--- src/rtl/uart_pkg.sv ---
// Shared UART definitions: parity modes, transmitter FSM encoding and the
// baud divisor helper used by both the transmitter and the future receiver.
package uart_pkg;

    // Parity mode selector values
    localparam int PARITY_NONE = 0;
    localparam int PARITY_ODD  = 1;
    localparam int PARITY_EVEN = 2;

    // Transmitter FSM encoding
    typedef logic [2:0] state_t;

    localparam logic [2:0] ST_IDLE   = 3'd0;
    localparam logic [2:0] ST_START  = 3'd1;
    localparam logic [2:0] ST_DATA   = 3'd2;
    localparam logic [2:0] ST_PARITY = 3'd3;
    localparam logic [2:0] ST_STOP   = 3'd4;

    // Clock cycles per bit period; the fractional part is dropped.
    function automatic int div(input int clk_freq, input int baud_rate);
        return clk_freq / baud_rate;
    endfunction

endpackage

--- src/rtl/uart_baud_gen.sv ---
// Bit-period timer. Counts 0..BAUD_DIV-1 and wraps; tick is registered and
// high during the last cycle of each bit period. clear restarts the period
// so that the next bit period begins on the following cycle.
module uart_baud_gen #(
    parameter int BAUD_DIV = 434
) (
    input  logic clk,
    input  logic rst,
    input  logic clear,
    output logic tick
);

    localparam int            CW   = (BAUD_DIV > 1) ? $clog2(BAUD_DIV) : 1;
    localparam logic [CW-1:0] LAST = CW'(BAUD_DIV - 1);

    logic [CW-1:0] cnt_q, cnt_d;
    logic          tick_q, tick_d;

    // Next count and the tick that marks the final cycle of the period
    always_comb begin
        if (clear) begin
            cnt_d = '0;
        end else if (cnt_q == LAST) begin
            cnt_d = '0;
        end else begin
            cnt_d = cnt_q + 1'b1;
        end
        tick_d = (cnt_d == LAST);
    end

    // Counter and tick registers
    always_ff @(posedge clk) begin
        if (rst) begin
            cnt_q  <= '0;
            tick_q <= 1'b0;
        end else begin
            cnt_q  <= cnt_d;
            tick_q <= tick_d;
        end
    end

    assign tick = tick_q;

endmodule

--- src/rtl/uart_tx_cfg.sv ---
// Configurable UART transmitter: DATA_BITS payload (LSB first), optional odd
// or even parity, one or two stop bits, valid/ready input handshake.
//
// Handshake: a frame is transferred on a rising edge where tx_valid and
// tx_ready are both high; tx_data is captured at that edge. tx_ready is high
// only while idle, so tx_valid/tx_data are ignored for the rest of the frame.
// tx_ready rises together with the tx_done pulse, letting a source that keeps
// tx_valid high start the next frame after a single idle-high cycle.
module uart_tx_cfg
    import uart_pkg::*;
#(
    parameter int CLK_FREQ  = 50000000,
    parameter int BAUD_RATE = 115200,
    parameter int DATA_BITS = 8,
    parameter int PARITY    = 0,
    parameter int STOP_BITS = 1
) (
    input  logic                 clk,
    input  logic                 rst,
    input  logic                 tx_valid,
    output logic                 tx_ready,
    input  logic [DATA_BITS-1:0] tx_data,
    output logic                 tx_out,
    output logic                 tx_busy,
    output logic                 tx_done,
    output logic                 baud_tick
);

    localparam int         BAUD_DIV   = div(CLK_FREQ, BAUD_RATE);
    localparam bit         HAS_PARITY = (PARITY != PARITY_NONE);
    localparam logic [3:0] LAST_BIT   = 4'(DATA_BITS - 1);
    localparam logic       LAST_STOP  = 1'(STOP_BITS - 1);

    // Reject configurations the frame logic cannot produce
    if (BAUD_DIV < 2) begin : g_bad_baud_div
        $error("uart_tx_cfg: CLK_FREQ/BAUD_RATE must be at least 2");
    end
    if (DATA_BITS < 5 || DATA_BITS > 9) begin : g_bad_data_bits
        $error("uart_tx_cfg: DATA_BITS must be in 5..9");
    end
    if (PARITY != PARITY_NONE && PARITY != PARITY_ODD && PARITY != PARITY_EVEN) begin : g_bad_parity
        $error("uart_tx_cfg: PARITY must be 0 (none), 1 (odd) or 2 (even)");
    end
    if (STOP_BITS != 1 && STOP_BITS != 2) begin : g_bad_stop_bits
        $error("uart_tx_cfg: STOP_BITS must be 1 or 2");
    end

    state_t               state_q, state_d;
    logic [DATA_BITS-1:0] shift_q, shift_d;
    logic [3:0]           bit_idx_q, bit_idx_d;
    logic                 stop_idx_q, stop_idx_d;
    logic                 parity_q, parity_d;
    logic                 tx_out_q, tx_out_d;
    logic                 tx_done_q, tx_done_d;
    logic                 tx_ready_q, tx_ready_d;
    logic                 tx_busy_q, tx_busy_d;

    logic                 xfer;
    logic                 bit_tick;
    logic                 par_calc;

    // A frame is accepted only while idle
    assign xfer = tx_valid && tx_ready_q;

    // Odd parity makes the total count of ones odd, even makes it even
    assign par_calc = (PARITY == PARITY_ODD) ? ~^tx_data : ^tx_data;

    // Bit period restarts on every accepted frame so the start bit is full length
    uart_baud_gen #(
        .BAUD_DIV (BAUD_DIV)
    ) u_baud_gen (
        .clk   (clk),
        .rst   (rst),
        .clear (xfer),
        .tick  (bit_tick)
    );

    // Frame sequencing; the line value for the next bit is decided here so tx_out is a flop
    always_comb begin
        state_d    = state_q;
        shift_d    = shift_q;
        bit_idx_d  = bit_idx_q;
        stop_idx_d = stop_idx_q;
        parity_d   = parity_q;
        tx_out_d   = tx_out_q;
        tx_done_d  = 1'b0;

        case (state_q)
            ST_IDLE: begin
                tx_out_d = 1'b1;
                if (xfer) begin
                    shift_d    = tx_data;
                    parity_d   = par_calc;
                    bit_idx_d  = 4'd0;
                    stop_idx_d = 1'b0;
                    tx_out_d   = 1'b0;
                    state_d    = ST_START;
                end
            end

            ST_START: begin
                if (bit_tick) begin
                    tx_out_d = shift_q[0];
                    state_d  = ST_DATA;
                end
            end

            ST_DATA: begin
                if (bit_tick) begin
                    if (bit_idx_q == LAST_BIT) begin
                        if (HAS_PARITY) begin
                            tx_out_d = parity_q;
                            state_d  = ST_PARITY;
                        end else begin
                            tx_out_d   = 1'b1;
                            stop_idx_d = 1'b0;
                            state_d    = ST_STOP;
                        end
                    end else begin
                        // shift_q[0] is on the line now; the next bit is shift_q[1]
                        tx_out_d  = shift_q[1];
                        shift_d   = shift_q >> 1;
                        bit_idx_d = bit_idx_q + 4'd1;
                    end
                end
            end

            ST_PARITY: begin
                if (bit_tick) begin
                    tx_out_d   = 1'b1;
                    stop_idx_d = 1'b0;
                    state_d    = ST_STOP;
                end
            end

            ST_STOP: begin
                tx_out_d = 1'b1;
                if (bit_tick) begin
                    if (stop_idx_q == LAST_STOP) begin
                        tx_done_d = 1'b1;
                        state_d   = ST_IDLE;
                    end else begin
                        stop_idx_d = stop_idx_q + 1'b1;
                    end
                end
            end

            default: begin
                tx_out_d = 1'b1;
                state_d  = ST_IDLE;
            end
        endcase

        tx_ready_d = (state_d == ST_IDLE);
        tx_busy_d  = ~tx_ready_d;
    end

    // State and registered outputs; reset idles the line high and drops any frame
    always_ff @(posedge clk) begin
        if (rst) begin
            state_q    <= ST_IDLE;
            shift_q    <= '0;
            bit_idx_q  <= 4'd0;
            stop_idx_q <= 1'b0;
            parity_q   <= 1'b0;
            tx_out_q   <= 1'b1;
            tx_done_q  <= 1'b0;
            tx_ready_q <= 1'b1;
            tx_busy_q  <= 1'b0;
        end else begin
            state_q    <= state_d;
            shift_q    <= shift_d;
            bit_idx_q  <= bit_idx_d;
            stop_idx_q <= stop_idx_d;
            parity_q   <= parity_d;
            tx_out_q   <= tx_out_d;
            tx_done_q  <= tx_done_d;
            tx_ready_q <= tx_ready_d;
            tx_busy_q  <= tx_busy_d;
        end
    end

    assign tx_out    = tx_out_q;
    assign tx_done   = tx_done_q;
    assign tx_ready  = tx_ready_q;
    assign tx_busy   = tx_busy_q;
    assign baud_tick = bit_tick;

endmodule

--- config.mk ---
export PLATFORM = asap7
export DESIGN_NAME = uart_tx_cfg
export DESIGN_NICKNAME = d
export VERILOG_FILES = /design/src/rtl/uart_pkg.sv /design/src/rtl/uart_baud_gen.sv /design/src/rtl/uart_tx_cfg.sv
export SDC_FILE = /design/constraint.sdc
export NUM_CORES = 1
export LEC_CHECK = 0
export BUFFER_PORTS_ARGS = -buffer_cell BUFx4_ASAP7_75t_R
export CORE_MARGIN = 1.5
export CORE_UTILIZATION = 54
export CORNER = TC
export CTS_BUF_LIST = BUFx4_ASAP7_75t_R BUFx8_ASAP7_75t_R
export DETAILED_ROUTE_END_ITERATION = 8
export GPL_TIMING_DRIVEN = 0
export MAX_ROUTING_LAYER = M5
export PLACE_DENSITY = 0.8
export SKIP_CTS_REPAIR_TIMING = 1
export SYNTH_ARGS = -nofsm -noshare
export SYNTH_HDL_FRONTEND = slang
export SYNTH_SLANG_ARGS = --single-unit
export TNS_END_PERCENT = 50
--- constraint.sdc ---
# times in ps, capacitances in fF
create_clock -name clk -period 275 [get_ports clk]
set_clock_uncertainty 5 [all_clocks]
set_input_delay 27.5 -clock clk [delete_from_list [all_inputs] [get_ports clk]]
set_output_delay 27.5 -clock clk [all_outputs]
set_load 2 [all_outputs]
**Word level (Yosys, flattened, before mapping)**

Index checks and enable logic that the tools add are counted.

- Reduce and logical (&&, ||, !) cells: 9
- Mux-type cells: 32
- Eq/ne operators: 14
- Bitwise operators: 3
- Add/sub/neg operators: 3

Operators by type and width:

| operator | count |
|---|---|
| $mux 8 | 3 |
| $mux 3 | 7 |
| $eq 9x9->1 const B | 2 |
| $mux 9 | 2 |
| $pmux 8 s2 | 1 |
| $pmux 3 s5 | 1 |
| $mux 1 | 12 |
| $mux 4 | 3 |
| $ne 2x1->1 const B | 5 |
| $add 9x1->9 const B | 1 |
| $pmux 1 s4 | 2 |
| $pmux 4 s2 | 1 |
| $eq 3x2->1 const B | 2 |
| $logic_not 3->1 | 2 |
| $reduce_and 6->1 | 1 |
| $add 4x1->4 const B | 1 |
| $eq 4x3->1 const B | 1 |
| $ne 2x2->1 const B | 2 |
| $reduce_and 4->1 | 1 |
| $reduce_bool 4->1 | 1 |
| $eq 3x1->1 const B | 1 |
| $eq 3x3->1 const B | 1 |
| $not 1->1 | 3 |
| $reduce_and 3->1 | 1 |
| 4 further kinds | 4 |

- Output and inout port bits: 5
- Register bits: 30
- Logic and storage cells: 71
- Input port bits: 11

**Depth between registers and ports, before layout**

Gate-level depths: netlist of the first run.

- Depth after elaboration: 6
- Depth in mapped cells: 7
- Gate-level depth less buffers: 5

**By module**

From an unflattened synthesis of the first run, not the netlist that was laid out.

- Cell total of the unflattened synthesis: 152
- Area total of the unflattened synthesis: 20.383 sq um

Modules (own cells, without submodules):

| module | cells each | seq. area each (sq um) | area an instance (sq um) | instances |
|---|---|---|---|---|
| uart_tx_cfg | 108 | 5.540 | 14.172 | 1 |
| uart_baud_gen | 44 | 2.916 | 6.211 | 1 |

**Worst setup path before layout of the first run**

Ideal clock, no wire load.

- Path kind: reg-to-reg
- Start: register u_baud_gen.cnt_q[0]
- End: register u_baud_gen.cnt_q[8]
- Arrival time: 248.5 ps
- Library setup time: 16.7 ps
- Cell stages (with the launch flop): 6
- Buffers on the path: 0
- Required time: 253.3 ps
- Path slack: 4.8 ps
- Period minus slack after synthesis: 270.2 ps
- Path through: DFFHQNx1 -> OR4x1 -> OR3x1 -> OR3x1 -> XOR2x2 -> AND2x2

- Longest elaborated chain between the ends: 3
- Elaborated cells on any way between the ends: 4
- Classes of those cells: add/sub (1); eq/ne (1); mux (2)

RTL lines:

| item | line | source |
|---|---|---|
| start: declaration | uart_baud_gen.sv:16 | `logic [CW-1:0] cnt_q, cnt_d;` |
| start signal: assignment | uart_baud_gen.sv:37 | `cnt_q <= cnt_d;` |
| $add 9x1->9 / $eq 9x9->1 (equally long branches) | uart_baud_gen.sv:26, uart_baud_gen.sv:23 |  |
| $mux 9 * | uart_baud_gen.sv:23 | `end else if (cnt_q == LAST) begin` |
| $mux 9 * | uart_baud_gen.sv:21 | `if (clear) begin` |

Every way passes the cells marked *; elsewhere a longest branch is shown, timed or not.
A chain may end at the register's enable or synchronous reset.

**Final worst setup path of the first run**

- Start: register u_baud_gen.cnt_q[1]
- End: register u_baud_gen.cnt_q[8]

The elaborated chain is that of the path after synthesis.

==> impl_metrics.json, run 1 <==
{
  "outcome": "finished, final reports clean",
  "period_share_pct": 98.26,
  "vdd_drop_max_v": 0.003560,
  "fmax_mhz": 3701,
  "yosys_warnings": 1,
  "use_m4_pct": 2.449,
  "grt_overflow": 0,
  "fin_cells": 229,
  "worst-slew-pin-transition_ps": 56.14,
  "whs_path_depth": 3,
  "drc": 0,
  "die_area_um2": 82.88,
  "antenna_cells": 0,
  "totalWireLength_um": 347,
  "dp_cells": 207,
  "p_per_area_nw_per_um2": 11090,
  "initial_core_util_pct": 56.01,
  "grt-busiest-layer": "M2",
  "grt_pass1_wl_um": 551,
  "cp_max_fo": 5,
  "syn_inst": 149,
  "max_slew_margin_pct": 82.46,
  "endpoint_kind": "register",
  "ys_top_cells_by_count": "DFFHQNx1 (29), INVx1 (15), NAND2x1 (14), AND3x1 (12), AND2x2 (10)",
  "globalRoutem2Util_pct": 11.79,
  "fin_nets": 195,
  "ys_ff_latch": 29,
  "ys.flop_type": "DFFHQNx1",
  "min_path_type": "input pin to register",
  "synth_area_per_cell_um2": 0.1350,
  "ctsHtreeMaxLevel": 2,
  "wl_m4_um": 20,
  "yosys-top-cells-area": "DFFHQNx1 (42%), AOI211x1 (6.1%), NAND2x1 (6.1%)",
  "first_global_vias": 1250,
  "synth.top_cell.area_share_pct": 42.03,
  "placementRows": 22,
  "cap_violations": 0,
  "vias": 1400,
  "cts_buffers": 5,
  "yosysSeqAreaShare_pct": 42.03,
  "clkTransAtPathRegs_ps": 20,
  "period_minus_slack_ps": 270.2,
  "dpl.hpwl_um": 249.6,
  "numPortBuffers": 14,
  "synth_cell_type_count": 27,
  "die_h_um": 9.104,
  "grt_max_degree": 11,
  "setup_viol": 0,
  "startpoint_type": "register",
  "synthesis.area_um2": 20.12,
  "core_area_um2": 35.93,
  "route.m3.wl_um": 169,
  "multi_input_area_um2": 10.53,
  "synth_area_leader_cell": "DFFHQNx1",
  "cts_buffer_depth": 2,
  "rr_worst_depth": 5,
  "worst_ep_required_time_ps": 315,
  "ios": 16,
  "drtIter0Drc": 22,
  "cp.arrival_ps": 310,
  "synthesis.nets": 160,
  "wl_per_cell_um": 1.515,
  "nFillCells": 182,
  "gp_congestion": 0.5675,
  "ant_nets": 0,
  "p_leak_nw": 23.21,
  "power_uw": 279.0,
  "area_growth_pct": 25.00,
  "synth_most_common_cell": "DFFHQNx1",
  "grtUsagem3_pct": 9.866,
  "register_area_um2": 8.500,
  "grtUsageTotal_pct": 6.878,
  "die_w_um": 9.104,
  "finalMaxSlewViolations": 0,
  "hold_viol": 0,
  "clk_latency_ps": 54,
  "root_buffer": "BUFx4",
  "tritoncts": "built",
  "drtPass1Iterations": 3,
  "cts_sinks": 29,
  "drt-vias-per-instance": 6.114,
  "m2_length_um": 148,
  "async_flop_share_pct": 0,
  "critPathKind": "register to register",
  "drive_above_1_share_pct": 41.08
}
stage by stage:
stage	hold slack, ps	setup slack, ps	util (%)	cell area, µm²	setup TNS [ps]
2_1_floorplan	41.97	4.803	-	20.12	0
3_3_place_gp	52.19	-9.957	63.56	22.83	-37.03
3_5_place_dp	52.12	-11.54	63.56	22.83	-53.61
4_1_cts	-4.049	-9.454	66.11	23.75	-59.57
5_1_grt	12.58	-0.8460	70.01	25.15	-0.8460
6_report	10.99	4.793	70.01	25.15	0
cells by family after synthesis:
logic type / Yosys count / share of synthesized area, %
compound gates: 34 / 21.09
xor+xnor: 4 / 3.188
buf+inv: 23 / 6.667
flops: 29 / 42.03
simple gates: 59 / 27.03
layout make-up:
type,count,area share [%]
Sequential cell,29,33.80
Buffer,6,1.855
Timing Repair Buffer,29,10.84
Clock inverter,1,0.2319
Clock buffer,7,3.420
Inverter,16,2.899
Multi-Input combinational cell,97,41.86
Tap cell,44,5.101
metal layers:
metal	part of all wire, %	vias up
M1	-	587
M2	43	756
M3	49	43
M4	5.8	14
M5	2.3	0
M6	0	0
M7	0	-
state kept, by name (all words and copies together) (netlist names):
signal            cells
tx_ready              1
state_q               3
u_baud_gen.cnt_q      9
tx_out                1
shift_q               8
tx_busy               1
u_baud_gen.tick       1
tx_done               1
bit_idx_q             4
worst max-delay path: stages (launching register included):
cell and delay (ps):
DFFHQNx1 68, OR4x1 51, OR3x1 44, OR3x1 38
XOR2x2 35, AND2x2 19
where the power goes:
part           leakage (nW)  total, mW  internal [mW]  switching (mW)
Combinational          15.5     0.0411         0.0222          0.0189
Clock                  1.13      0.100         0.0578          0.0423
Sequential             6.59      0.138          0.134         0.00439
placed cells by master (no fill, tap or decap):
| master | synthesis | routed |
|---|---|---|
| BUFx4 | 0 | 19 |
| NAND3x1 | 1 | 1 |
| NOR2x2 | 0 | 1 |
| BUFx8 | 0 | 2 |
| AOI21x1 | 5 | 5 |
| OA33x2 | 1 | 1 |
| NAND2x2 | 0 | 1 |
| OAI21x1 | 4 | 4 |
| OR4x1 | 5 | 5 |
| AND2x2 | 10 | 10 |
| BUFx3 | 2 | 16 |
| BUFx2 | 4 | 5 |
| NOR3x1 | 1 | 1 |
| OA21x2 | 3 | 3 |
| DFFHQNx1 | 29 | 26 |
| INVx2 | 0 | 1 |
| AO21x1 | 4 | 4 |
| AOI211x1 | 7 | 7 |
| OA211x2 | 8 | 8 |
| OR3x1 | 7 | 7 |
| AND3x1 | 12 | 12 |
| DFFHQNx2 | 0 | 3 |
| AND4x1 | 2 | 2 |
| AO32x1 | 2 | 2 |
| NAND2x1 | 14 | 13 |
| OR2x6 | 0 | 1 |
| INVx1 | 15 | 15 |
| INVx3 | 1 | 1 |
| NOR2x1 | 5 | 4 |
| OR5x1 | 1 | 1 |
| XOR2x2 | 3 | 3 |
| XNOR2x2 | 1 | 1 |
final timing paths:
kind	slack (ps)	to	startpoint
worst max-delay path	5	u_baud_gen.cnt_q[8]$_SDFF_PP0_	u_baud_gen.cnt_q[1]$_SDFF_PP0_
worst min-delay path	11	state_q[2]$_SDFF_PP0_	rst
worst max register to register	5	u_baud_gen.cnt_q[8]$_SDFF_PP0_	u_baud_gen.cnt_q[1]$_SDFF_PP0_
worst min register to register	53	shift_q[4]$_SDFFE_PP0P_	shift_q[4]$_SDFFE_PP0P_
Note: power is estimated with default switching activity, not from simulation.
==> run 2, diff against run 1 <==
Settings changed: CORE_UTILIZATION 54 to 35, PLACE_DENSITY 0.8 to 0.57.
==> run 2 against run 1 <==
The run now ends with setup timing unresolved; wire length grew 0.86%; critical path type unchanged; global-route usage shrank 1.7 points; critical path depth did not move; power about the same; worst hold slack worse by 1.4 ps; die area up 35%; flip-flop and latch count stayed put; clock power is essentially flat; non-clock buffer count down 3.
==> impl_metrics.json, run 2 (same netlist as run 1, synthesis figures left out) <==
{
  "cp.arrival_ps": 319,
  "most-common-layout-cells": "DFFHQNx1 (27), BUFx4 (19), INVx1 (15)",
  "tritoncts": "built",
  "ctsHtreeMaxLevel": 2,
  "ant_nets": 0,
  "cts_sinks": 29,
  "setup_viol": 1,
  "largest_reg_flops": 9,
  "max_slew_margin_pct": 81.77,
  "cp_max_fo": 6,
  "drive_above_1_share_pct": 39.56,
  "min_path_type": "input pin to register",
  "placementRows": 27,
  "gp_congestion": 0.5206,
  "vdd_drop_max_v": 0.002734,
  "place_area_um2": 23.12,
  "antenna_cells": 0,
  "numPortBuffers": 14,
  "p_leak_nw": 22.74,
  "dpl.hpwl_um": 254.3,
  "totalWireLength_um": 350,
  "hp-start": "rst",
  "tns_ps": -6.529,
  "root_buffer": "BUFx4",
  "drc": 0,
  "initial_core_util_pct": 36.51,
  "p_int_uw": 212.5,
  "drtPass1Iterations": 3,
  "drtIter0Drc": 34,
  "finalMaxSlewViolations": 0,
  "fin_cells": 236,
  "use_m4_pct": 1.959,
  "stdcell_area_um2": 25.19,
  "endpoint_kind": "register",
  "clkTransAtPathRegs_ps": 19,
  "globalRoutem2Util_pct": 8.977,
  "p_sw_uw": 66.48,
  "nFillCells": 291,
  "grt-busiest-layer": "M2",
  "clockPowerShare_pct": 36.2,
  "reg.largest.list": "u_baud_gen.cnt_q (9), shift_q (8), bit_idx_q (4)",
  "vias": 1397,
  "startpoint_type": "register",
  "grt_setup_unrepaired": "true",
  "grt_pass1_wl_um": 577,
  "critPathKind": "register to register",
  "fin_nets": 192,
  "worst-slew-pin-transition_ps": 58.34,
  "fmax_mhz": 3552,
  "die_h_um": 10.58,
  "hold_viol": 0,
  "violations": "setup timing",
  "sw_frac_of_total_pct": 23.83,
  "ios": 16,
  "core_area_um2": 55.11,
  "first_global_vias": 1313,
  "grtUsagem3_pct": 7.139,
  "clk_latency_ps": 53,
  "p_per_area_nw_per_um2": 11070,
  "cts_buffers": 5,
  "period_minus_slack_ps": 281.5,
  "dp_cells": 217,
  "area_growth_pct": 25.22,
  "die_w_um": 10.58,
  "place_ws_ps": -12.72,
  "grt_max_degree": 11,
  "crit_start": "u_baud_gen.cnt_q[0]$_SDFF_PP0_",
  "power_frac_seq_pct": 49.5,
  "cts_buffer_depth": 2,
  "reg2reg_from": "u_baud_gen.cnt_q[0]$_SDFF_PP0_",
  "power_uw": 279.0,
  "grt_overflow": 0,
  "outcome": "complete, but fails checks",
  "cap_violations": 0,
  "wl_per_cell_um": 1.483,
  "final_common_cell": "DFFHQNx1",
  "period_share_pct": 102.4,
  "worst_ep_required_time_ps": 312,
  "worst_slack_ps": -6.529,
  "grtUsageTotal_pct": 5.189,
  "top_register": "u_baud_gen.cnt_q",
  "drt-vias-per-instance": 5.919,
  "p_comb_share_pct": 14.3,
  "die_area_um2": 112.0
}
-- run 2: area by class of cell --
cell class                 instances  area [µm²]  area share [%]
clock buffer                       7      0.8602           3.414
multi-input combinational         97       10.50           41.67
clock inverter                     1     0.05832          0.2315
buffer                             7      0.6124           2.431
tap                               54       1.575           6.250
inverter                          16      0.7290           2.894
timing repair buffer              25       2.377           9.433
sequential                        29       8.486           33.68
-- run 2: worst paths after layout --
| kind | endpoint | slack, ps | cells past startpoint |
|---|---|---|---|
| worst max register to register | u_baud_gen.cnt_q[8]$_SDFF_PP0_ | -7 | 5 |
| worst max-delay path | u_baud_gen.cnt_q[8]$_SDFF_PP0_ | -7 | 5 |
| worst min-delay path | state_q[2]$_SDFF_PP0_ | 10 | 3 |
| worst min register to register | shift_q[6]$_SDFFE_PP0P_ | 52 | 1 |
-- run 2: metal layers --
layer / share of wire (%) / wire (µm) / up-vias
M1: - / - / 581
M2: 43 / 149 / 754
M3: 48 / 169 / 51
M4: 6.6 / 23 / 11
M5: 2.6 / 9 / 0
M6: 0 / 0 / 0
M7: 0 / 0 / -
-- run 2: power by group through the flow --
stage                     combinational [mW]  sequential (mW)  clock (mW)
after floorplan                       0.0280            0.142           0
final                                 0.0399            0.138       0.101
after global routing                  0.0418            0.138       0.106
after CTS                             0.0375            0.138       0.102
after detailed placement              0.0373            0.143           0
after global placement                0.0370            0.143           0
-- run 2: worst max-delay path, stage by stage (launching register included) --
cell	delay [ps]
DFFHQNx1	72
OR4x1	57
OR3x1	45
OR3x1	38
XOR2x2	35
AND2x2	19
-- run 2: through the flow --
step / hold WS, ps / util (%)
2_1_floorplan: 41.97 / -
3_3_place_gp: 52.46 / 41.96
3_5_place_dp: 52.23 / 41.96
4_1_cts: -6.195 / 43.62
5_1_grt: 10.25 / 45.71
6_report: 9.599 / 45.71
